File: src/rtl/aud_take_ctrl_pkg.sv
// Shared types for the take controller: FSM state codes, command pulse bundle, slot base helper.
// Pure declarations; no timing or flow-control behaviour of its own.
package aud_pkg;

    localparam int SEC_W = 7;

    typedef enum logic [2:0] {
        S_IDLE   = 3'd0,
        S_I2C    = 3'd1,
        S_WAIT   = 3'd2,
        S_RECD   = 3'd3,
        S_RPAUSE = 3'd4,
        S_TAKEN  = 3'd5,
        S_PLAY   = 3'd6,
        S_PPAUSE = 3'd7
    } take_state_e;

    typedef struct packed {
        logic rec_start;
        logic rec_pause;
        logic rec_stop;
        logic play_start;
        logic play_pause;
        logic play_stop;
    } cmd_t;

    // Slots are equal power-of-two sized, so a slot base is just the index in the top address bits.
    function automatic logic [31:0] take_base(input logic [31:0] sel, input int addr_w, input int tk_w);
        return sel << (addr_w - tk_w);
    endfunction

endpackage

File: src/rtl/aud_take_ctrl_if.sv
// Key/status inputs and command/status outputs of the take controller.
// master = controller side, slave = surrounding recorder/DSP/key logic.
interface aud_take_ctrl_if #(
    parameter int ADDR_W    = 20,
    parameter int NUM_TAKES = 4
);
    import aud_pkg::*;

    localparam int TK_W = $clog2(NUM_TAKES);

    logic                 i_key_rec;
    logic                 i_key_stop;
    logic                 i_key_play;
    logic [TK_W-1:0]      i_take_sel;
    logic                 i_i2c_done;
    logic [ADDR_W-1:0]    i_rec_addr;
    logic [ADDR_W-1:0]    i_play_addr;
    logic                 i_play_done;

    logic                 o_i2c_start;
    logic                 o_rec_start;
    logic                 o_rec_pause;
    logic                 o_rec_stop;
    logic                 o_play_start;
    logic                 o_play_pause;
    logic                 o_play_stop;
    logic [ADDR_W-1:0]    o_take_base;
    logic [ADDR_W-1:0]    o_take_end;
    logic [NUM_TAKES-1:0] o_take_valid;
    logic [SEC_W-1:0]     o_sec;
    logic [2:0]           o_state;

    modport master (
        input  i_key_rec, i_key_stop, i_key_play, i_take_sel, i_i2c_done,
               i_rec_addr, i_play_addr, i_play_done,
        output o_i2c_start, o_rec_start, o_rec_pause, o_rec_stop,
               o_play_start, o_play_pause, o_play_stop,
               o_take_base, o_take_end, o_take_valid, o_sec, o_state
    );

    modport slave (
        output i_key_rec, i_key_stop, i_key_play, i_take_sel, i_i2c_done,
               i_rec_addr, i_play_addr, i_play_done,
        input  o_i2c_start, o_rec_start, o_rec_pause, o_rec_stop,
               o_play_start, o_play_pause, o_play_stop,
               o_take_base, o_take_end, o_take_valid, o_sec, o_state
    );

endinterface

File: src/rtl/aud_take_ctrl_table.sv
// Per-slot stop-address registers plus finished-take valid vector.
// Write/clear take effect the cycle after the strobe; read is combinational; never stalls.
module aud_take_table #(
    parameter int ADDR_W    = 20,
    parameter int NUM_TAKES = 4,
    parameter int TK_W      = $clog2(NUM_TAKES)
) (
    input  logic                 clk,
    input  logic                 rst,
    input  logic                 wr_en,
    input  logic                 clr,
    input  logic [TK_W-1:0]      wr_idx,
    input  logic [ADDR_W-1:0]    wr_addr,
    input  logic [TK_W-1:0]      rd_idx,
    output logic [ADDR_W-1:0]    rd_addr,
    output logic [NUM_TAKES-1:0] valid
);

    logic [ADDR_W-1:0] end_q [NUM_TAKES];

    always_ff @(posedge clk) begin
        if (rst) begin
            for (int i = 0; i < NUM_TAKES; i++) end_q[i] <= '0;
            valid <= '0;
        end else if (wr_en) begin
            end_q[wr_idx] <= wr_addr;
            valid[wr_idx] <= 1'b1;
        end else if (clr) begin
            valid[wr_idx] <= 1'b0;
        end
    end

    assign rd_addr = end_q[rd_idx];

endmodule

File: src/rtl/aud_take_ctrl.sv
// Record/play session FSM over NUM_TAKES SRAM slots; command pulses one cycle after the key.
// No backpressure: keys are pulses, illegal ones dropped. `AUD_LOOP_PLAY_EN makes play_done restart playback.
module aud_take_ctrl
    import aud_pkg::*;
#(
    parameter int ADDR_W    = 20,
    parameter int NUM_TAKES = 4,
    parameter int SEC_SHIFT = 15
) (
    input  logic           i_clk,
    input  logic           i_rst,
    aud_take_ctrl_if.master bus
);

    localparam int TK_W    = $clog2(NUM_TAKES);
    localparam int SLOT_W  = ADDR_W - TK_W;
    localparam int SEC_MAX = (1 << SEC_W) - 1;

    take_state_e          state, state_nxt;
    cmd_t                 cmd_q, cmd_nxt;
    logic [TK_W-1:0]      slot;
    logic                 slot_ld;
    logic                 tbl_wr, tbl_clr;
    logic [TK_W-1:0]      tbl_idx;
    logic [ADDR_W-1:0]    end_rd;
    logic [NUM_TAKES-1:0] valid;
    logic [ADDR_W-1:0]    base, last;
    logic [ADDR_W-1:0]    act_addr, offset;
    logic                 act_en;
    logic [SEC_W-1:0]     sec;

    assign base = ADDR_W'(take_base(32'(slot), ADDR_W, TK_W));
    assign last = base | {{TK_W{1'b0}}, {SLOT_W{1'b1}}};

    aud_take_table #(
        .ADDR_W    (ADDR_W),
        .NUM_TAKES (NUM_TAKES),
        .TK_W      (TK_W)
    ) u_table (
        .clk     (i_clk),
        .rst     (i_rst),
        .wr_en   (tbl_wr),
        .clr     (tbl_clr),
        .wr_idx  (tbl_idx),
        .wr_addr (bus.i_rec_addr),
        .rd_idx  (slot),
        .rd_addr (end_rd),
        .valid   (valid)
    );

    always_ff @(posedge i_clk) begin
        if (i_rst) begin
            state <= S_IDLE;
            cmd_q <= '0;
            slot  <= '0;
        end else begin
            state <= state_nxt;
            cmd_q <= cmd_nxt;
            if (slot_ld) slot <= bus.i_take_sel;
        end
    end

    // Within each state the branch order encodes stop/full/done > rec > play.
    always_comb begin
        state_nxt = state;
        cmd_nxt   = '0;
        slot_ld   = 1'b0;
        tbl_wr    = 1'b0;
        tbl_clr   = 1'b0;
        tbl_idx   = slot;
        case (state)
            S_IDLE: state_nxt = S_I2C;
            S_I2C: if (bus.i_i2c_done) state_nxt = S_WAIT;
            S_WAIT, S_TAKEN: begin
                if (bus.i_key_rec) begin
                    slot_ld           = 1'b1;
                    tbl_clr           = 1'b1;
                    tbl_idx           = bus.i_take_sel;
                    cmd_nxt.rec_start = 1'b1;
                    state_nxt         = S_RECD;
                end else if (state == S_TAKEN && bus.i_key_play) begin
                    slot_ld = 1'b1;
                    if (valid[bus.i_take_sel]) begin
                        cmd_nxt.play_start = 1'b1;
                        state_nxt          = S_PLAY;
                    end
                end
            end
            S_RECD, S_RPAUSE: begin
                if (bus.i_key_stop || bus.i_rec_addr == last) begin
                    tbl_wr           = 1'b1;
                    cmd_nxt.rec_stop = 1'b1;
                    state_nxt        = S_TAKEN;
                end else if (bus.i_key_rec) begin
                    cmd_nxt.rec_pause = 1'b1;
                    state_nxt         = (state == S_RECD) ? S_RPAUSE : S_RECD;
                end
            end
            S_PLAY: begin
                if (bus.i_key_stop) begin
                    cmd_nxt.play_stop = 1'b1;
                    state_nxt         = S_TAKEN;
                end else if (bus.i_play_done) begin
`ifdef AUD_LOOP_PLAY_EN
                    cmd_nxt.play_start = 1'b1;
`else
                    cmd_nxt.play_stop  = 1'b1;
                    state_nxt          = S_TAKEN;
`endif
                end else if (bus.i_key_play) begin
                    cmd_nxt.play_pause = 1'b1;
                    state_nxt          = S_PPAUSE;
                end
            end
            S_PPAUSE: begin
                if (bus.i_key_stop) begin
                    cmd_nxt.play_stop = 1'b1;
                    state_nxt         = S_TAKEN;
                end else if (bus.i_key_play) begin
                    cmd_nxt.play_pause = 1'b1;
                    state_nxt          = S_PLAY;
                end
            end
            default: state_nxt = S_IDLE;
        endcase
    end

    always_comb begin
        act_addr = '0;
        act_en   = 1'b0;
        case (state)
            S_RECD, S_RPAUSE: begin act_addr = bus.i_rec_addr;  act_en = 1'b1; end
            S_PLAY, S_PPAUSE: begin act_addr = bus.i_play_addr; act_en = 1'b1; end
            default: ;
        endcase
        offset = (act_addr - base) >> SEC_SHIFT;
        if (!act_en)                        sec = '0;
        else if (offset > ADDR_W'(SEC_MAX)) sec = SEC_W'(SEC_MAX);
        else                                sec = offset[SEC_W-1:0];
    end

    assign bus.o_i2c_start  = (state == S_I2C);
    assign bus.o_rec_start  = cmd_q.rec_start;
    assign bus.o_rec_pause  = cmd_q.rec_pause;
    assign bus.o_rec_stop   = cmd_q.rec_stop;
    assign bus.o_play_start = cmd_q.play_start;
    assign bus.o_play_pause = cmd_q.play_pause;
    assign bus.o_play_stop  = cmd_q.play_stop;
    assign bus.o_take_base  = base;
    assign bus.o_take_end   = end_rd;
    assign bus.o_take_valid = valid;
    assign bus.o_sec        = sec;
    assign bus.o_state      = state;

endmodule

File: src/flat_wrapper.sv
// flat-port wrapper written by rule: the top's interface ports become plain ports
module aud_take_ctrl_flat import aud_pkg::*;
#(
    parameter int ADDR_W    = 20,
    parameter int NUM_TAKES = 4,
    parameter int SEC_SHIFT = 15
)
  (i_clk, i_rst, bus_i_key_rec, bus_i_key_stop, bus_i_key_play, bus_i_take_sel, bus_i_i2c_done, bus_i_rec_addr, bus_i_play_addr, bus_i_play_done, bus_o_i2c_start, bus_o_rec_start, bus_o_rec_pause, bus_o_rec_stop, bus_o_play_start, bus_o_play_pause, bus_o_play_stop, bus_o_take_base, bus_o_take_end, bus_o_take_valid, bus_o_sec, bus_o_state);
  aud_take_ctrl_if #(.ADDR_W(ADDR_W), .NUM_TAKES(NUM_TAKES)) bus_i ();
  input  logic i_clk;
  input  logic i_rst;
  input wire logic [$bits(bus_i.i_key_rec)-1:0] bus_i_key_rec;
  input wire logic [$bits(bus_i.i_key_stop)-1:0] bus_i_key_stop;
  input wire logic [$bits(bus_i.i_key_play)-1:0] bus_i_key_play;
  input wire logic [$bits(bus_i.i_take_sel)-1:0] bus_i_take_sel;
  input wire logic [$bits(bus_i.i_i2c_done)-1:0] bus_i_i2c_done;
  input wire logic [$bits(bus_i.i_rec_addr)-1:0] bus_i_rec_addr;
  input wire logic [$bits(bus_i.i_play_addr)-1:0] bus_i_play_addr;
  input wire logic [$bits(bus_i.i_play_done)-1:0] bus_i_play_done;
  output wire logic [$bits(bus_i.o_i2c_start)-1:0] bus_o_i2c_start;
  output wire logic [$bits(bus_i.o_rec_start)-1:0] bus_o_rec_start;
  output wire logic [$bits(bus_i.o_rec_pause)-1:0] bus_o_rec_pause;
  output wire logic [$bits(bus_i.o_rec_stop)-1:0] bus_o_rec_stop;
  output wire logic [$bits(bus_i.o_play_start)-1:0] bus_o_play_start;
  output wire logic [$bits(bus_i.o_play_pause)-1:0] bus_o_play_pause;
  output wire logic [$bits(bus_i.o_play_stop)-1:0] bus_o_play_stop;
  output wire logic [$bits(bus_i.o_take_base)-1:0] bus_o_take_base;
  output wire logic [$bits(bus_i.o_take_end)-1:0] bus_o_take_end;
  output wire logic [$bits(bus_i.o_take_valid)-1:0] bus_o_take_valid;
  output wire logic [$bits(bus_i.o_sec)-1:0] bus_o_sec;
  output wire logic [$bits(bus_i.o_state)-1:0] bus_o_state;
  assign bus_i.i_key_rec = bus_i_key_rec;
  assign bus_i.i_key_stop = bus_i_key_stop;
  assign bus_i.i_key_play = bus_i_key_play;
  assign bus_i.i_take_sel = bus_i_take_sel;
  assign bus_i.i_i2c_done = bus_i_i2c_done;
  assign bus_i.i_rec_addr = bus_i_rec_addr;
  assign bus_i.i_play_addr = bus_i_play_addr;
  assign bus_i.i_play_done = bus_i_play_done;
  assign bus_o_i2c_start = bus_i.o_i2c_start;
  assign bus_o_rec_start = bus_i.o_rec_start;
  assign bus_o_rec_pause = bus_i.o_rec_pause;
  assign bus_o_rec_stop = bus_i.o_rec_stop;
  assign bus_o_play_start = bus_i.o_play_start;
  assign bus_o_play_pause = bus_i.o_play_pause;
  assign bus_o_play_stop = bus_i.o_play_stop;
  assign bus_o_take_base = bus_i.o_take_base;
  assign bus_o_take_end = bus_i.o_take_end;
  assign bus_o_take_valid = bus_i.o_take_valid;
  assign bus_o_sec = bus_i.o_sec;
  assign bus_o_state = bus_i.o_state;
  aud_take_ctrl #(.ADDR_W(ADDR_W), .NUM_TAKES(NUM_TAKES), .SEC_SHIFT(SEC_SHIFT)) u_core (.i_clk(i_clk), .i_rst(i_rst), .bus(bus_i));
endmodule
File: config.mk
export PLATFORM = ihp-sg13g2
export DESIGN_NAME = aud_take_ctrl_flat
export DESIGN_NICKNAME = d
export VERILOG_FILES = /design/src/rtl/aud_take_ctrl_pkg.sv /design/src/rtl/aud_take_ctrl_if.sv /design/src/rtl/aud_take_ctrl_table.sv /design/src/rtl/aud_take_ctrl.sv /design/src/flat_wrapper.sv
export SDC_FILE = /design/constraint.sdc
export NUM_CORES = 1
export LEC_CHECK = 0
export BUFFER_PORTS_ARGS = -buffer_cell sg13g2_buf_2
export CAP_MARGIN = 20
export CORE_ASPECT_RATIO = 0.75
export CORE_UTILIZATION = 50
export CTS_CLUSTER_DIAMETER = 30
export DETAILED_ROUTE_END_ITERATION = 10
export PLACE_DENSITY = 0.73
export SLEW_MARGIN = 25
export SYNTH_ARGS = -nofsm -noshare
export SYNTH_HDL_FRONTEND = slang
export SYNTH_SLANG_ARGS = --single-unit
File: constraint.sdc
create_clock -name i_clk -period 2.02 [get_ports i_clk]
set_input_delay 0.505 -clock i_clk [delete_from_list [all_inputs] [get_ports i_clk]]
set_output_delay 0.505 -clock i_clk [all_outputs]
set_load 0.03 [all_outputs]
File: ihp-sg13g2_excerpts/config.mk
# From ihp-sg13g2/config.mk (excerpt)
# The design's config.mk overrides what is set with ?=.
export DONT_USE_CELLS += \
sg13g2_lgcp_1 \
sg13g2_sighold \
sg13g2_slgcp_1 \
sg13g2_dfrbp_2
export CORE_MARGIN ?= 17.5
export PLACE_DENSITY ?= 0.65
export MIN_ROUTING_LAYER    ?= Metal2
export MAX_ROUTING_LAYER    ?= Metal5
File: ihp-sg13g2_excerpts/tech.lef
# From ihp-sg13g2/lef/sg13g2_tech.lef (excerpt)
LAYER Metal1
  TYPE ROUTING ;
  DIRECTION HORIZONTAL ;
  PITCH 0.42 ;
  WIDTH 0.16 ;
END Metal1
LAYER Metal2
  TYPE ROUTING ;
  DIRECTION VERTICAL ;
  PITCH 0.48 ;
  WIDTH 0.20 ;
END Metal2
LAYER Metal3
  TYPE ROUTING ;
  DIRECTION HORIZONTAL ;
  PITCH 0.42 ;
  WIDTH 0.20 ;
END Metal3
LAYER Metal4
  TYPE ROUTING ;
  DIRECTION VERTICAL ;
  PITCH 0.48 ;
  WIDTH 0.20 ;
END Metal4
LAYER Metal5
  TYPE ROUTING ;
  DIRECTION HORIZONTAL ;
  PITCH 0.42 ;
  WIDTH 0.20 ;
END Metal5
# From ihp-sg13g2/lef/sg13g2_stdcell.lef (excerpt)
SITE CoreSite
  CLASS CORE ;
  SIZE 0.48 BY 3.78 ;
END CoreSite
File: ihp-sg13g2_excerpts/setRC.tcl
# From ihp-sg13g2/setRC.tcl (excerpt)
# kohm/um and pF/um, for estimates until the routed wires are extracted.
set_layer_rc -layer Metal2 -resistance 2.53519E-03 -capacitance 1.69121E-04
set_layer_rc -layer Metal3 -resistance 1.54329E-03 -capacitance 1.82832E-04
set_layer_rc -layer Metal4 -resistance 6.31424E-04 -capacitance 1.66454E-04
set_layer_rc -layer Metal5 -resistance 6.84051E-04 -capacitance 8.57431E-05
set_wire_rc -signal -resistance 2.07259E-03 -capacitance 1.73072E-04
set_wire_rc -clock -resistance 2.48603E-03 -capacitance 1.44812E-04
File: ihp-sg13g2_excerpts/cells.lib
/* An excerpt, not the whole library; the values are those that the flow read. It holds, for a
   selection of cell families, the type with the most total area after synthesis (run 1). It also
   covers part of the worst setup path after layout (run 1). Some of that path's arcs have their
   delay table, with only the index points near the path's slews and loads. Where several tables fit
   an arc's edges, the slowest sets its delay; tables that set no delay on this path are left out.
   Other cells, attributes and tables are omitted. */
/* ihp-sg13g2/lib/sg13g2_stdcell_typ_1p20V_25C.lib */
library (sg13g2_stdcell_typ_1p20V_25C) {
  delay_model : table_lookup;
  capacitive_load_unit (1,pf);
  leakage_power_unit : "1pW";
  time_unit : "1ns";
  voltage_unit : "1V";
  input_threshold_pct_fall : 50;
  input_threshold_pct_rise : 50;
  nom_temperature : 25;
  nom_voltage : 1.2;
  output_threshold_pct_fall : 50;
  output_threshold_pct_rise : 50;
  slew_lower_threshold_pct_fall : 20;
  slew_lower_threshold_pct_rise : 20;
  slew_upper_threshold_pct_fall : 80;
  slew_upper_threshold_pct_rise : 80;
  operating_conditions (sg13g2_stdcell_typ_1p20V_25C) {
    process : 1;
    temperature : 25;
    voltage : 1.2;
  }
  lu_table_template (TIMING_DELAY_7x7ds1) {
    variable_1 : input_net_transition;
    variable_2 : total_output_net_capacitance;
  }
  cell (sg13g2_a22oi_1) {
    area : 10.8486;
    pin (Y) {
      direction : "output";
      function : "!((A1*A2)+(B1*B2))";
      timing () {
        related_pin : "B2";
        timing_sense : negative_unate;
        timing_type : combinational;
        when : "(A1 * !A2)";
        cell_fall (TIMING_DELAY_7x7ds1) {
          index_1 ("0.0186, 0.0966, 0.174");
          index_2 ("0.001, 0.0234");
          values ( \
            "0.0346027, 0.128508", \
            "0.0598503, 0.170419", \
            "0.0741788, 0.206527" \
          );
        }
      }
    }
    pin (A1) {
      direction : "input";
      capacitance : 0.00310361;
    }
    pin (A2) {
      direction : "input";
      capacitance : 0.00309569;
    }
    pin (B1) {
      direction : "input";
      capacitance : 0.00303787;
    }
    pin (B2) {
      direction : "input";
      capacitance : 0.00301539;
    }
  }
  cell (sg13g2_buf_8) {
    area : 23.5872;
    pin (X) {
      direction : "output";
      function : "A";
      timing () {
        related_pin : "A";
        timing_sense : positive_unate;
        timing_type : combinational;
        cell_fall (TIMING_DELAY_7x7ds1) {
          index_1 ("0.0186, 0.0966");
          index_2 ("0.001, 0.1872");
          values ( \
            "0.0630408, 0.128584", \
            "0.100198, 0.166951" \
          );
        }
      }
    }
    pin (A) {
      direction : "input";
      capacitance : 0.00856578;
    }
  }
  cell (sg13g2_dfrbpq_1) {
    area : 48.9888;
    cell_leakage_power : 510.516;
    pin (Q) {
      direction : "output";
      function : "IQ";
    }
    pin (CLK) {
      direction : "input";
      capacitance : 0.00276968;
    }
    pin (D) {
      direction : "input";
      capacitance : 0.00141962;
    }
    pin (RESET_B) {
      direction : "input";
      capacitance : 0.00508666;
    }
    ff (IQ,IQN) {
      clear : "RESET_B'";
      clocked_on : "CLK";
      next_state : "D";
    }
  }
  cell (sg13g2_dfrbpq_2) {
    area : 50.8032;
    pin (Q) {
      direction : "output";
      function : "IQ";
      timing () {
        related_pin : "CLK";
        timing_sense : non_unate;
        timing_type : rising_edge;
        cell_fall (TIMING_DELAY_7x7ds1) {
          index_1 ("0.0186, 0.0966");
          index_2 ("0.001, 0.0468");
          values ( \
            "0.166796, 0.229169", \
            "0.204373, 0.266674" \
          );
        }
      }
    }
    pin (CLK) {
      direction : "input";
      capacitance : 0.00277906;
    }
    pin (D) {
      direction : "input";
      capacitance : 0.00142328;
    }
    pin (RESET_B) {
      direction : "input";
      capacitance : 0.00513072;
    }
    ff (IQ,IQN) {
      clear : "RESET_B'";
      clocked_on : "CLK";
      next_state : "D";
    }
  }
  cell (sg13g2_inv_1) {
    area : 5.4432;
    cell_leakage_power : 63.0032;
    pin (Y) {
      direction : "output";
      function : "!(A)";
    }
    pin (A) {
      direction : "input";
      capacitance : 0.00286745;
    }
  }
  cell (sg13g2_mux2_1) {
    area : 18.144;
    pin (X) {
      direction : "output";
      function : "(!S*A0)+(S*A1)";
      timing () {
        related_pin : "S";
        timing_sense : negative_unate;
        timing_type : combinational;
        when : "(A0 * !A1)";
        cell_fall (TIMING_DELAY_7x7ds1) {
          index_1 ("0.0186, 0.0966");
          index_2 ("0.001, 0.0234");
          values ( \
            "0.138607, 0.204684", \
            "0.171992, 0.237997" \
          );
        }
      }
    }
    pin (A0) {
      direction : "input";
      capacitance : 0.00278055;
    }
    pin (A1) {
      direction : "input";
      capacitance : 0.00288461;
    }
    pin (S) {
      direction : "input";
      capacitance : 0.00505031;
    }
  }
  cell (sg13g2_mux4_1) {
    area : 38.1024;
    cell_leakage_power : 464.975;
    pin (X) {
      direction : "output";
      function : "(A0*(!S0*!S1))+(A1*(S0*!S1))+(A2*(!S0*S1))+(A3*(S0*S1))";
    }
    pin (A0) {
      direction : "input";
      capacitance : 0.0027824;
    }
    pin (A1) {
      direction : "input";
      capacitance : 0.00275974;
    }
    pin (A2) {
      direction : "input";
      capacitance : 0.00278105;
    }
    pin (A3) {
      direction : "input";
      capacitance : 0.00284281;
    }
    pin (S0) {
      direction : "input";
      capacitance : 0.00824878;
    }
    pin (S1) {
      direction : "input";
      capacitance : 0.00501805;
    }
  }
  cell (sg13g2_nand2_1) {
    area : 7.2576;
    pin (Y) {
      direction : "output";
      function : "!(A*B)";
      timing () {
        related_pin : "A";
        timing_sense : negative_unate;
        timing_type : combinational;
        cell_rise (TIMING_DELAY_7x7ds1) {
          index_1 ("0.0966, 0.174, 0.3294");
          index_2 ("0.001, 0.0234, 0.039");
          values ( \
            "0.0437056, 0.129513, 0.174291", \
            "0.0541793, 0.163308, 0.213434", \
            "0.0673349, 0.215685, 0.278617" \
          );
        }
      }
    }
    pin (A) {
      direction : "input";
      capacitance : 0.00288593;
    }
    pin (B) {
      direction : "input";
      capacitance : 0.00297812;
    }
  }
  cell (sg13g2_nand3_1) {
    area : 9.072;
    cell_leakage_power : 87.1848;
    pin (Y) {
      direction : "output";
      function : "!(A*B*C)";
    }
    pin (A) {
      direction : "input";
      capacitance : 0.00287977;
    }
    pin (B) {
      direction : "input";
      capacitance : 0.00300949;
    }
    pin (C) {
      direction : "input";
      capacitance : 0.00297917;
    }
  }
  cell (sg13g2_o21ai_1) {
    area : 9.072;
    cell_leakage_power : 126.64;
    pin (Y) {
      direction : "output";
      function : "!((A1+A2)*B1)";
    }
    pin (A1) {
      direction : "input";
      capacitance : 0.00337155;
    }
    pin (A2) {
      direction : "input";
      capacitance : 0.0033406;
    }
    pin (B1) {
      direction : "input";
      capacitance : 0.00320963;
    }
  }
}
**Use of the excerpt's cells after synthesis (run 1)**

Cells by type:

| library cell | count | total area (um2) |
|---|---|---|
| dfrbpq_1 | 97 | 4751.9 |
| mux4_1 | 21 | 800.2 |
| o21ai_1 | 65 | 589.7 |
| nand3_1 | 63 | 571.5 |
| inv_1 | 73 | 397.4 |
| buf_8 | 9 | 212.3 |
| nand2_1 | 14 | 101.6 |
| a22oi_1 | 7 | 75.9 |
| mux2_1 | 4 | 72.6 |
| other types (27) | 179 | 1945.0 |
| total | 532 | 9518.1 |

**Cell delays on the worst setup path of the routed design (run 1)**

With extracted wires. A load is pins plus wire; the timer also models wire resistance, so a delay can differ from the table's value at that load.

- Path type: reg2out
- Launch clock arrival: 0.3008 ns

Arcs:

| library cell | pins | edge in and out | wire delay to the input (ns) | slew at the input (ns) | load (pF) | cell delay (ns) |
|---|---|---|---|---|---|---|
| dfrbpq_2 | CLK to Q | rise to fall | 0.0000 | 0.0305 | 0.0330 | 0.2159 |
| buf_8 | A to X | fall to fall | 0.0003 | 0.0631 | 0.0181 | 0.0903 |
| or2_1 | A to X | fall to fall | 0.0001 | 0.0236 | 0.0044 | 0.1044 |
| o21ai_1 | A1 to Y | fall to rise | 0.0000 | 0.0327 | 0.0143 | 0.1652 |
| a22oi_1 | B2 to Y | rise to fall | 0.0002 | 0.1717 | 0.0085 | 0.1181 |
| nand2_1 | A to Y | fall to rise | 0.0000 | 0.0981 | 0.0058 | 0.0623 |
| xnor2_1 | B to Y | rise to rise | 0.0000 | 0.0491 | 0.0062 | 0.0964 |
| mux2_1 | S to X | rise to fall | 0.0001 | 0.0840 | 0.0063 | 0.1822 |
| buf_4 | A to X | fall to fall | 0.0000 | 0.0437 | 0.0331 | 0.0966 |

- Arrival time: 1.4336 ns
- Required time: 1.5150 ns
- Path slack: 0.0814 ns

==> reports/results.ini, run 1 <==
[sta]
worst_slew_pin_slew_ps = 354
max_freq_ghz = 0.516
drv_fanout = 1
rsz0062_at_grt = true
drv_slew = 0
final.setup.worst_slack_ps = 81.4
finalSetupViolCount = 0
period_needed_ps = 1940
finClkSkew_ps = 6.53
hold_viol_final = 0
slew_headroom_pct = 85.9
period_share_pct = 96.0

[worst_setup_path]
critical_path_class = reg2out
cp-start-kind = flop
required_ps = 1510
arrival_ps = 1430
crit_path_max_fanout = 7
slowest_delay_ps = 220
end_kind = output pin
crit_path_cell_trace = buf_8 > or2_1 > o21ai_1 > a22oi_1 > nand2_1 > xnor2_1 > mux2_1 > buf_4
crit_slowest_cell = dfrbpq_2

[power]
p_leak_nw = 497
power_density_mw_per_mm2 = 474
ir_drop_mv = 13.9

[synth]
syn_inst = 532
yosysWarnings = 1
synthesis.area_mm2 = 0.00952
synth-main-ff-cell = dfrbpq_1
syn_avg_cell_area_um2 = 17.9
ys_types = 36
synth_seq_cells = 97
synth-seq-area-share_pct = 49.9

[run_status]
violations = fanout limit
status = finished, violations left

[clocking]
clk_latency_ps = 300
root_buffer = buf_8
tritoncts = built
cts-htree-levels = 4
cts_buffers = 17
clkTransAtPathRegs_ps = 30
clock_sinks = 97
holdBufCountCts = 0
clock_path_buffers = 2

[global_routing]
grt_overflow_total = 0
grt_pass1_wl_mm = 30.6
grt.busiest_layer = Metal2
grt_pass1_vias = 4540
grt_max_degree = 17
antenna_found_initial = 0
gr-usage-all-layers_pct = 8.98
grt_use_metal3_pct = 14.3
use_metal2_pct = 22.3
use_metal4_pct = 0.132

[layout]
mostFrequentLayoutCell = tiehi
drive_gt1_share_pct = 16.7
stdcell_count = 760
diodes = 0
layout_common_cells = 97 x tiehi, 95 x dfrbpq_1, 86 x inv_1, 86 x buf_2, 65 x o21ai_1
finalNetCount = 796
finalInstanceArea_mm2 = 0.0118
area_delta_synth_final_pct = 24.3

[placement]
place_ws_ps = 57.9
dpl-instance-area_mm2 = 0.0109
dpl.cell_count = 724
io_buffer_count = 74
routabilityCongestion = 0.515
dpl.hpwl_mm = 15.3

[route]
drc_errors = 0
drt-initial-drc-count = 244
num_vias = 4289
ant_nets = 0
dr.pass1.iters = 4
routed_via_density = 5.64
wl_per_cell_um = 25.8
wirelength_mm = 19.6

[min_path]
hp-class = reg2reg

[floorplanning]
start_util_pct = 51.1
taps = 0
pin_count = 110
die-area_mm2 = 0.0300
coreArea_mm2 = 0.0186
placementRows = 31
die_w_um = 194
die_h_um = 154

[job]
max-cap-violations = 0

## metrics by stage
stage | hold WS, ps | total power [mW] | utilization [%] | setup TNS, ps
2_1_floorplan | 276 | 3.55 | - | 0
3_3_place_gp | 287 | 3.74 | 58.6 | 0
3_5_place_dp | 289 | 3.76 | 58.6 | 0
4_1_cts | 299 | 5.58 | 63.1 | 0
5_1_grt | 315 | 5.79 | 63.5 | -24.0
6_report | 296 | 5.61 | 63.5 | 0
## cell usage after synthesis (all sizes together), types with 7 or more instances
master,count,area (um^2)
dfrbpq,97,4750
inv,73,397
buf,66,764
o21ai,65,590
nand3,63,572
a21o,26,332
and3,21,267
mux4,21,800
nand2,14,102
a21oi,13,129
nor2,11,79.8
nor3,8,79.8
a221oi,7,102
a22oi,7,75.9
## power by group
part / switching (mW) / internal (mW)
Clock: 0.597 / 1.21
Combinational: 0.592 / 0.435
Sequential: 0.0526 / 2.72
## logic make-up (layout without fill, tap and decap cells)
logic type | after synthesis | after routing | share of synthesized area, %
AOI/OAI and AO/OA | 118 | 118 | 12.9
xor gates and xnor gates | 3 | 3 | 0.458
buffers and inverters | 139 | 252 | 12.2
DFF | 97 | 97 | 49.9
muxes | 25 | 25 | 9.17
other | 2 | 117 | 0.153
and+or+nand+nor | 148 | 148 | 15.2
## layout make-up
type,count,area [um^2]
inverters,73,401
flip-flops and latches,97,4760
tie cells,117,849
fillers,919,6790
clock buffers,17,749
repair buffers,147,1400
multi-input cells,294,3600
clock inverters,15,81.6
## flip-flops by register name (all words and copies together), names as in the netlist, named ones only
signal,flops
u_core.bus.o_state,3
u_core.u_table.valid,4
u_core.bus.o_rec_stop,1
u_core.bus.o_play_stop,1
u_core.bus.o_play_pause,1
u_core.slot,2
u_core.bus.o_rec_start,1
u_core.u_table.end_q,80
u_core.bus.o_rec_pause,1
u_core.bus.o_play_start,1
## critical path: cells and delay by family, from the launching register on
| family | cells | cell delay, ps |
|---|---|---|
| multiplexers | 1 | 180 |
| buffers and inverters | 2 | 190 |
| XOR/XNOR | 1 | 100 |
| AO/OA/AOI/OAI | 2 | 290 |
| flip-flops | 1 | 220 |
| AND/OR/NAND/NOR | 2 | 160 |
## worst paths after layout
check / startpoint / endpoint / slack [ps] / cells past startpoint
worst max register to register: u_core.bus.o_state[0]$_SDFFE_PP0P_ / u_core.u_table.valid[0]$_SDFFE_PP0P_ / 170 / 14
worst min register to register: u_core.u_table.end_q[3][11]$_DFFE_PP_ / u_core.u_table.end_q[3][11]$_DFFE_PP_ / 300 / 2
worst min-delay path: u_core.u_table.end_q[3][11]$_DFFE_PP_ / u_core.u_table.end_q[3][11]$_DFFE_PP_ / 300 / 2
worst max-delay path: u_core.bus.o_state[0]$_SDFFE_PP0P_ / bus_o_sec[4] / 80 / 8
## per-layer routing
metal | routed length (um) | share of wire (%)
Metal2 | 10600 | 54
Metal4 | 489 | 2.5
Metal3 | 8510 | 43
Metal5 | 4 | 0.020
## repair_timing
| item | in CTS | in global routing |
|---|---|---|
| endpoints found under the setup margin | 1 | 4 |
| resized for setup | 1 | 14 |
| pin swaps | 0 | 3 |
| cloned | 0 | 0 |
| setup buffers | 1 | 4 |
No activity file was read; power rests on OpenSTA's default activity.
==> inputs of run 2 (changes only) <==
--- a/config.mk
+++ b/config.mk
@@ -9,8 +9,10 @@
 export CAP_MARGIN = 20
 export CORE_ASPECT_RATIO = 0.75
 export CORE_UTILIZATION = 50
+export CTS_BUF_LIST = sg13g2_buf_2
 export CTS_CLUSTER_DIAMETER = 30
 export DETAILED_ROUTE_END_ITERATION = 10
+export MAX_ROUTING_LAYER = Metal4
 export PLACE_DENSITY = 0.73
 export SLEW_MARGIN = 25
 export SYNTH_ARGS = -nofsm -noshare
==> run 2 against run 1 <==
  * The run still ends with fanout limit unresolved
  * Utilization is 2.7 points lower
  * Fmax shrank 1.3%
  * Global-route usage grew 3.2 points
  * Die area did not move
  * Non-clock buffer count up 9
  * Cell count is 1.2% higher
==> reports/results.ini, run 2 (synthesis results as in run 1) <==
[run_status]
status = finished, violations left
violations = fanout limit

[clocking]
clock_path_buffers = 2  ; unchanged
clock_sinks = 97  ; unchanged
clkTransAtPathRegs_ps = 90  ; +60 ps
tritoncts = built
clk_latency_ps = 350  ; +50 ps
cts-htree-levels = 4  ; unchanged
holdBufCountCts = 0  ; unchanged
root_buffer = buf_2
cts_buffers = 17  ; unchanged

[global_routing]
grt.busiest_layer = Metal2
use_metal4_pct = 0.132  ; unchanged
grt_max_degree = 17  ; unchanged
gr-usage-all-layers_pct = 12.2  ; +3.2 points
grt_overflow_total = 0  ; unchanged
grt_use_metal3_pct = 14.2  ; about the same
grt_pass1_vias = 4552  ; +0.26%
grt_pass1_wl_mm = 30.4  ; -0.38%
antenna_found_initial = 0  ; unchanged
use_metal2_pct = 21.6  ; -0.63 points

[layout]
mostFrequentLayoutCell = buf_2
drive_gt1_share_pct = 17.6  ; +0.84 points
regMostFlops = u_core.u_table.end_q
num-fill-cells = 971  ; +5.7%
diodes = 0  ; unchanged
largest_reg_flops = 80  ; unchanged
layout_common_cells = 108 x buf_2, 97 x tiehi, 94 x dfrbpq_1, 86 x inv_1, 65 x o21ai_1
area_delta_synth_final_pct = 19.1
finalNetCount = 805  ; +1.1%

[route]
drc_errors = 0  ; unchanged
wl_per_cell_um = 25.4  ; -1.5%
wirelength_mm = 19.5  ; -0.33%
routed_via_density = 5.62  ; -0.34%
num_vias = 4325  ; +0.84%
drt-initial-drc-count = 309  ; +27%
ant_nets = 0  ; unchanged
metal2Wirelength_mm = 10.5  ; -0.78%
dr.pass1.iters = 4  ; unchanged
wl_metal4_um = 540  ; +10%
metal3_length_mm = 8.48  ; -0.33%

[sta]
rsz0062_at_grt = true
drv_slew = 0  ; unchanged
max_freq_ghz = 0.509  ; -1.3%
period_share_pct = 97.2  ; +1.2 points
final.setup.worst_slack_ps = 56.2  ; -25.2 ps
worst_slew_pin_slew_ps = 354  ; -0.289 ps
hold_viol_final = 0  ; unchanged
period_needed_ps = 1960  ; +25.2 ps
finalSetupViolCount = 0  ; unchanged
tns_ps = 0  ; unchanged
drv_fanout = 1  ; unchanged
slew_headroom_pct = 85.9  ; about the same
hold_ws_ps = 308  ; +12.2 ps
finClkSkew_ps = 17.7  ; +11.2 ps

[power]
power_density_mw_per_mm2 = 389  ; -18%
ir_drop_mv = 4.40  ; -68%
p_leak_nw = 508  ; +2.2%

[worst_setup_path]
required_ps = 1510  ; about the same
cp-start-kind = flop
startpoint = u_core.bus.o_state[0]$_SDFFE_PP0P_
critical_path_class = reg2out
reg2reg_from = u_core.bus.o_state[0]$_SDFFE_PP0P_
arrival_ps = 1460  ; +30 ps
end_kind = output pin
crit_path_max_fanout = 3  ; -4

[floorplanning]
taps = 0  ; unchanged
die_w_um = 194  ; unchanged
start_util_pct = 51.1  ; unchanged
pin_count = 110  ; unchanged
die-area_mm2 = 0.0300  ; unchanged
die_h_um = 154  ; unchanged
coreArea_mm2 = 0.0186  ; unchanged
placementRows = 31  ; unchanged

[min_path]
hp-class = reg2reg
worstHoldStart = u_core.u_table.end_q[3][11]$_DFFE_PP_

[placement]
place_ws_ps = 57.9  ; unchanged
dpl.hpwl_mm = 15.3  ; unchanged
routabilityCongestion = 0.640  ; +24%
io_buffer_count = 74  ; unchanged

[job]
max-cap-violations = 0  ; unchanged

run 2: area by class of cell:
| cell class | count | area, um^2 | area share (%) |
|---|---|---|---|
| clock inverter | 15 | 81.6 | 0.720 |
| multi-input combinational | 294 | 3600 | 31.7 |
| clock buffer | 17 | 154 | 1.36 |
| inverter | 73 | 401 | 3.54 |
| timing repair buffer | 156 | 1500 | 13.2 |
| tie | 117 | 849 | 7.49 |
| sequential | 97 | 4760 | 42.0 |
run 2: worst paths after layout:
check / cells after the start / slack [ps] / endpoint
worst min register to register: 2 / 310 / u_core.u_table.end_q[3][11]$_DFFE_PP_
worst min-delay path: 2 / 310 / u_core.u_table.end_q[3][11]$_DFFE_PP_
worst max-delay path: 8 / 60 / bus_o_sec[4]
worst max register to register: 17 / 120 / u_core.u_table.end_q[0][7]$_SDFFCE_PN0P_
run 2: repair_timing:
item / 4_1_cts / 5_1_grt
setup buffers: 3 / 10
endpoints found under the setup margin: 4 / 33
pin swaps: 2 / 6
gates resized for setup: 6 / 20
cloned: 0 / 0
run 2: per-stage QoR:
step / instances / total power [mW] / utilization, % / instance area, um^2
finish: 769 / 4.41 / 60.9 / 11300
global route: 769 / 4.58 / 60.9 / 11300
CTS: 759 / 4.35 / 60.0 / 11200
detailed placement: 724 / 3.76 / 58.6 / 10900
global placement: 724 / 3.74 / 58.6 / 10900
floorplan: 647 / 3.55 / - / 10400
run 2: routing by layer:
| metal | vias up | part of all wire, % |
|---|---|---|
| Metal1 | 2243 | - |
| Metal5 | - | 0 |
| Metal4 | 0 | 2.8 |
| Metal2 | 1950 | 54 |
| Metal3 | 132 | 43 |
run 2: critical path: stages (launching register included):
cell      delay [ps]
dfrbpq_2         220
buf_8             70
or2_1            100
o21ai_1          160
a22oi_1          110
nand2_1           60
xnor2_1          100
mux2_1           190
buf_8             90
run 2: report_power, final:
| part | switching (mW) | internal, mW |
|---|---|---|
| registers | 0.0451 | 2.69 |
| clock network | 0.425 | 0.187 |
| logic | 0.606 | 0.461 |
==> inputs of run 3 (changes only) <==
--- a/config.mk
+++ b/config.mk
@@ -13,7 +13,7 @@
 export CTS_CLUSTER_DIAMETER = 30
 export DETAILED_ROUTE_END_ITERATION = 10
 export MAX_ROUTING_LAYER = Metal4
-export PLACE_DENSITY = 0.73
+export PLACE_DENSITY = 0.74
 export SLEW_MARGIN = 25
 export SYNTH_ARGS = -nofsm -noshare
 export SYNTH_HDL_FRONTEND = slang
==> run 3 against run 2 <==
  * The flow still finishes with violations (fanout limit)
  * Sequential cell count unchanged
  * Highest routed layer unchanged
  * Clock skew up 2.9 ps
  * Non-clock buffer count down 12
  * Fmax up 0.72%
  * Worst hold slack better by 2.8 ps
  * Clock power about the same
  * First-iteration DRC count down 4.5%
  * Critical path type unchanged
  * Largest power group unchanged
  * Sequential share of layout area up 0.68 points
  * Cell area down 1.6%
  * Setup slack better by 14 ps
  * Power down 1.4%
==> reports/results.ini, run 3 (synthesis results as in run 1) <==
[run_status]
status = finished, violations left
violations = fanout limit

[route]
drc_errors = 0  ; unchanged
routed_via_density = 5.76  ; +2.5%
num_vias = 4363  ; +0.88%
ant_nets = 0  ; unchanged
dr.pass1.iters = 4  ; unchanged
drt-initial-drc-count = 295  ; -4.5%
wirelength_mm = 19.2  ; -1.6%
wl_per_cell_um = 25.4  ; about the same

[placement]
dpl.hpwl_mm = 14.9  ; -2.4%
io_buffer_count = 74  ; unchanged
routabilityCongestion = 0.639  ; -0.20%

[layout]
diodes = 0  ; unchanged
layout_common_cells = 107 x buf_2, 97 x tiehi, 94 x dfrbpq_1, 87 x inv_1, 65 x o21ai_1
post-route-util_pct = 59.9  ; -0.96 points
finalNetCount = 793  ; -1.5%
mostFrequentLayoutCell = buf_2
regMostFlops = u_core.u_table.end_q
largest_reg_flops = 80  ; unchanged
drive_gt1_share_pct = 16.8  ; -0.78 points
area_delta_synth_final_pct = 17.2

[worst_setup_path]
end_kind = output pin
path_buf_inv = 1  ; -1
critical_path.endpoint = bus_o_sec[4]
arrival_ps = 1440  ; -20 ps
crit_slowest_cell = dfrbpq_2
critical_path_class = reg2out
reg2reg_from = u_core.bus.o_state[0]$_SDFFE_PP0P_
required_ps = 1510  ; about the same
r2r_end = u_core.u_table.end_q[2][14]$_SDFFCE_PN0P_
startpoint = u_core.bus.o_state[1]$_SDFFE_PP0P_
slowest_delay_ps = 240  ; +20 ps
r2r_cells = 9  ; -8
crit_family = compound AO/OA/AOI/OAI gates
crit_path_max_fanout = 7  ; +4
r2r_slack_ps = 170  ; +50 ps
cp-start-kind = flop
crit_path_cell_trace = or2_1 > o21ai_1 > a22oi_1 > nand2_1 > xnor2_1 > mux2_1 > buf_4
cp.depth = 7  ; -1

[global_routing]
grt_max_degree = 17  ; unchanged
grt_pass1_vias = 4620  ; +1.5%
grt_overflow_total = 0  ; unchanged
gr-usage-all-layers_pct = 12.0  ; -0.15 points
grt_pass1_wl_mm = 30.2  ; -0.68%
antenna_found_initial = 0  ; unchanged

[floorplanning]
start_util_pct = 51.1  ; unchanged
taps = 0  ; unchanged
die_h_um = 154  ; unchanged
coreArea_mm2 = 0.0186  ; unchanged
pin_count = 110  ; unchanged
die_w_um = 194  ; unchanged
placementRows = 31  ; unchanged
die-area_mm2 = 0.0300  ; unchanged

[clocking]
clk_latency_ps = 360  ; about the same
holdBufCountCts = 0  ; unchanged
cts_buffers = 17  ; unchanged
clkTransAtPathRegs_ps = 90  ; about the same
tritoncts = built
root_buffer = buf_2
clock_sinks = 97  ; unchanged
clock_path_buffers = 2  ; unchanged
cts-htree-levels = 4  ; unchanged

[sta]
period_needed_ps = 1950  ; -14.0 ps
finalSetupViolCount = 0  ; unchanged
hold_ws_ps = 311  ; +2.84 ps
slew_headroom_pct = 88.9  ; +3.0 points
finClkSkew_ps = 20.6  ; +2.89 ps
period_share_pct = 96.5  ; -0.69 points
rsz0062_at_grt = true
tns_ps = 0  ; unchanged
hold_viol_final = 0  ; unchanged
max_freq_ghz = 0.513  ; +0.72%
drv_slew = 0  ; unchanged
worst_slew_pin_slew_ps = 279  ; -74.3 ps
drv_fanout = 1  ; unchanged

[power]
ir_drop_mv = 6.48  ; +47%
power_density_mw_per_mm2 = 390  ; +0.22%
report.power.total_mw = 4.35  ; -1.4%
p_leak_nw = 513  ; +1.0%

[min_path]
hp-class = reg2reg
worstHoldStart = u_core.u_table.end_q[3][8]$_DFFE_PP_
whs_path_depth = 2  ; unchanged

[job]
max-cap-violations = 0  ; unchanged

-- run 3: cell count changes in the layout (fill, tap and decap cells not counted), sizes merged --
cell  change
buf      -12
-- run 3: layout make-up --
cell class / instances / area (um^2)
timing repair buffer: 144 / 1320
clock buffer: 17 / 154
clock inverter: 15 / 81.6
tie: 117 / 849
sequential: 97 / 4760
inverter: 73 / 399
fill: 987 / 7460
multi-input combinational: 294 / 3590
-- run 3: worst register-to-register path, delay by kind of cell (launching register included) --
kind | cells | stage delay (ps)
AO/OA/AOI/OAI | 3 | 520
buffers and inverters | 3 | 540
AND/OR/NAND/NOR | 3 | 420
flip-flops | 1 | 220
-- run 3: repair_timing --
item | 4_1_cts | 5_1_grt
gates resized for setup | 6 | 6
setup endpoints to repair | 5 | 44
pin swaps | 3 | 1
setup buffers | 3 | 4
-- run 3: through the flow --
stage          cell area [um^2]  cells  setup WS (ps)
2_1_floorplan             10400    647            289
3_3_place_gp              10900    719           58.0
3_5_place_dp              10900    719           48.8
4_1_cts                   11100    753           27.4
5_1_grt                   11200    757          -39.6
6_report                  11200    757           70.2
-- run 3: metal layers --
layer	up-vias	wire [um]	global-route usage (%)
Metal2	2005	9660	21.1
Metal4	0	842	0.191
Metal1	2222	-	-
Metal5	-	0	-
Metal3	136	8710	14.2
-- run 3: how the worst min path moves through the flow --
stage,endpoint,slack [ps]
floorplan,u_core.u_table.end_q[1][0]$_SDFFCE_PN0P_,280
global placement,u_core.u_table.end_q[2][15]$_SDFFCE_PN0P_,290
detailed placement,u_core.u_table.end_q[1][5]$_SDFFCE_PN0P_,290
CTS,u_core.u_table.end_q[1][5]$_SDFFCE_PN0P_,310
global route,u_core.bus.o_play_pause$_SDFF_PP0_,280
finish,u_core.u_table.end_q[3][8]$_DFFE_PP_,310
-- run 3: report_power, final --
part / internal [mW] / total (mW) / switching (mW)
Combinational: 0.409 / 1.00 / 0.594
Sequential: 2.69 / 2.73 / 0.0455
Clock: 0.187 / 0.616 / 0.428
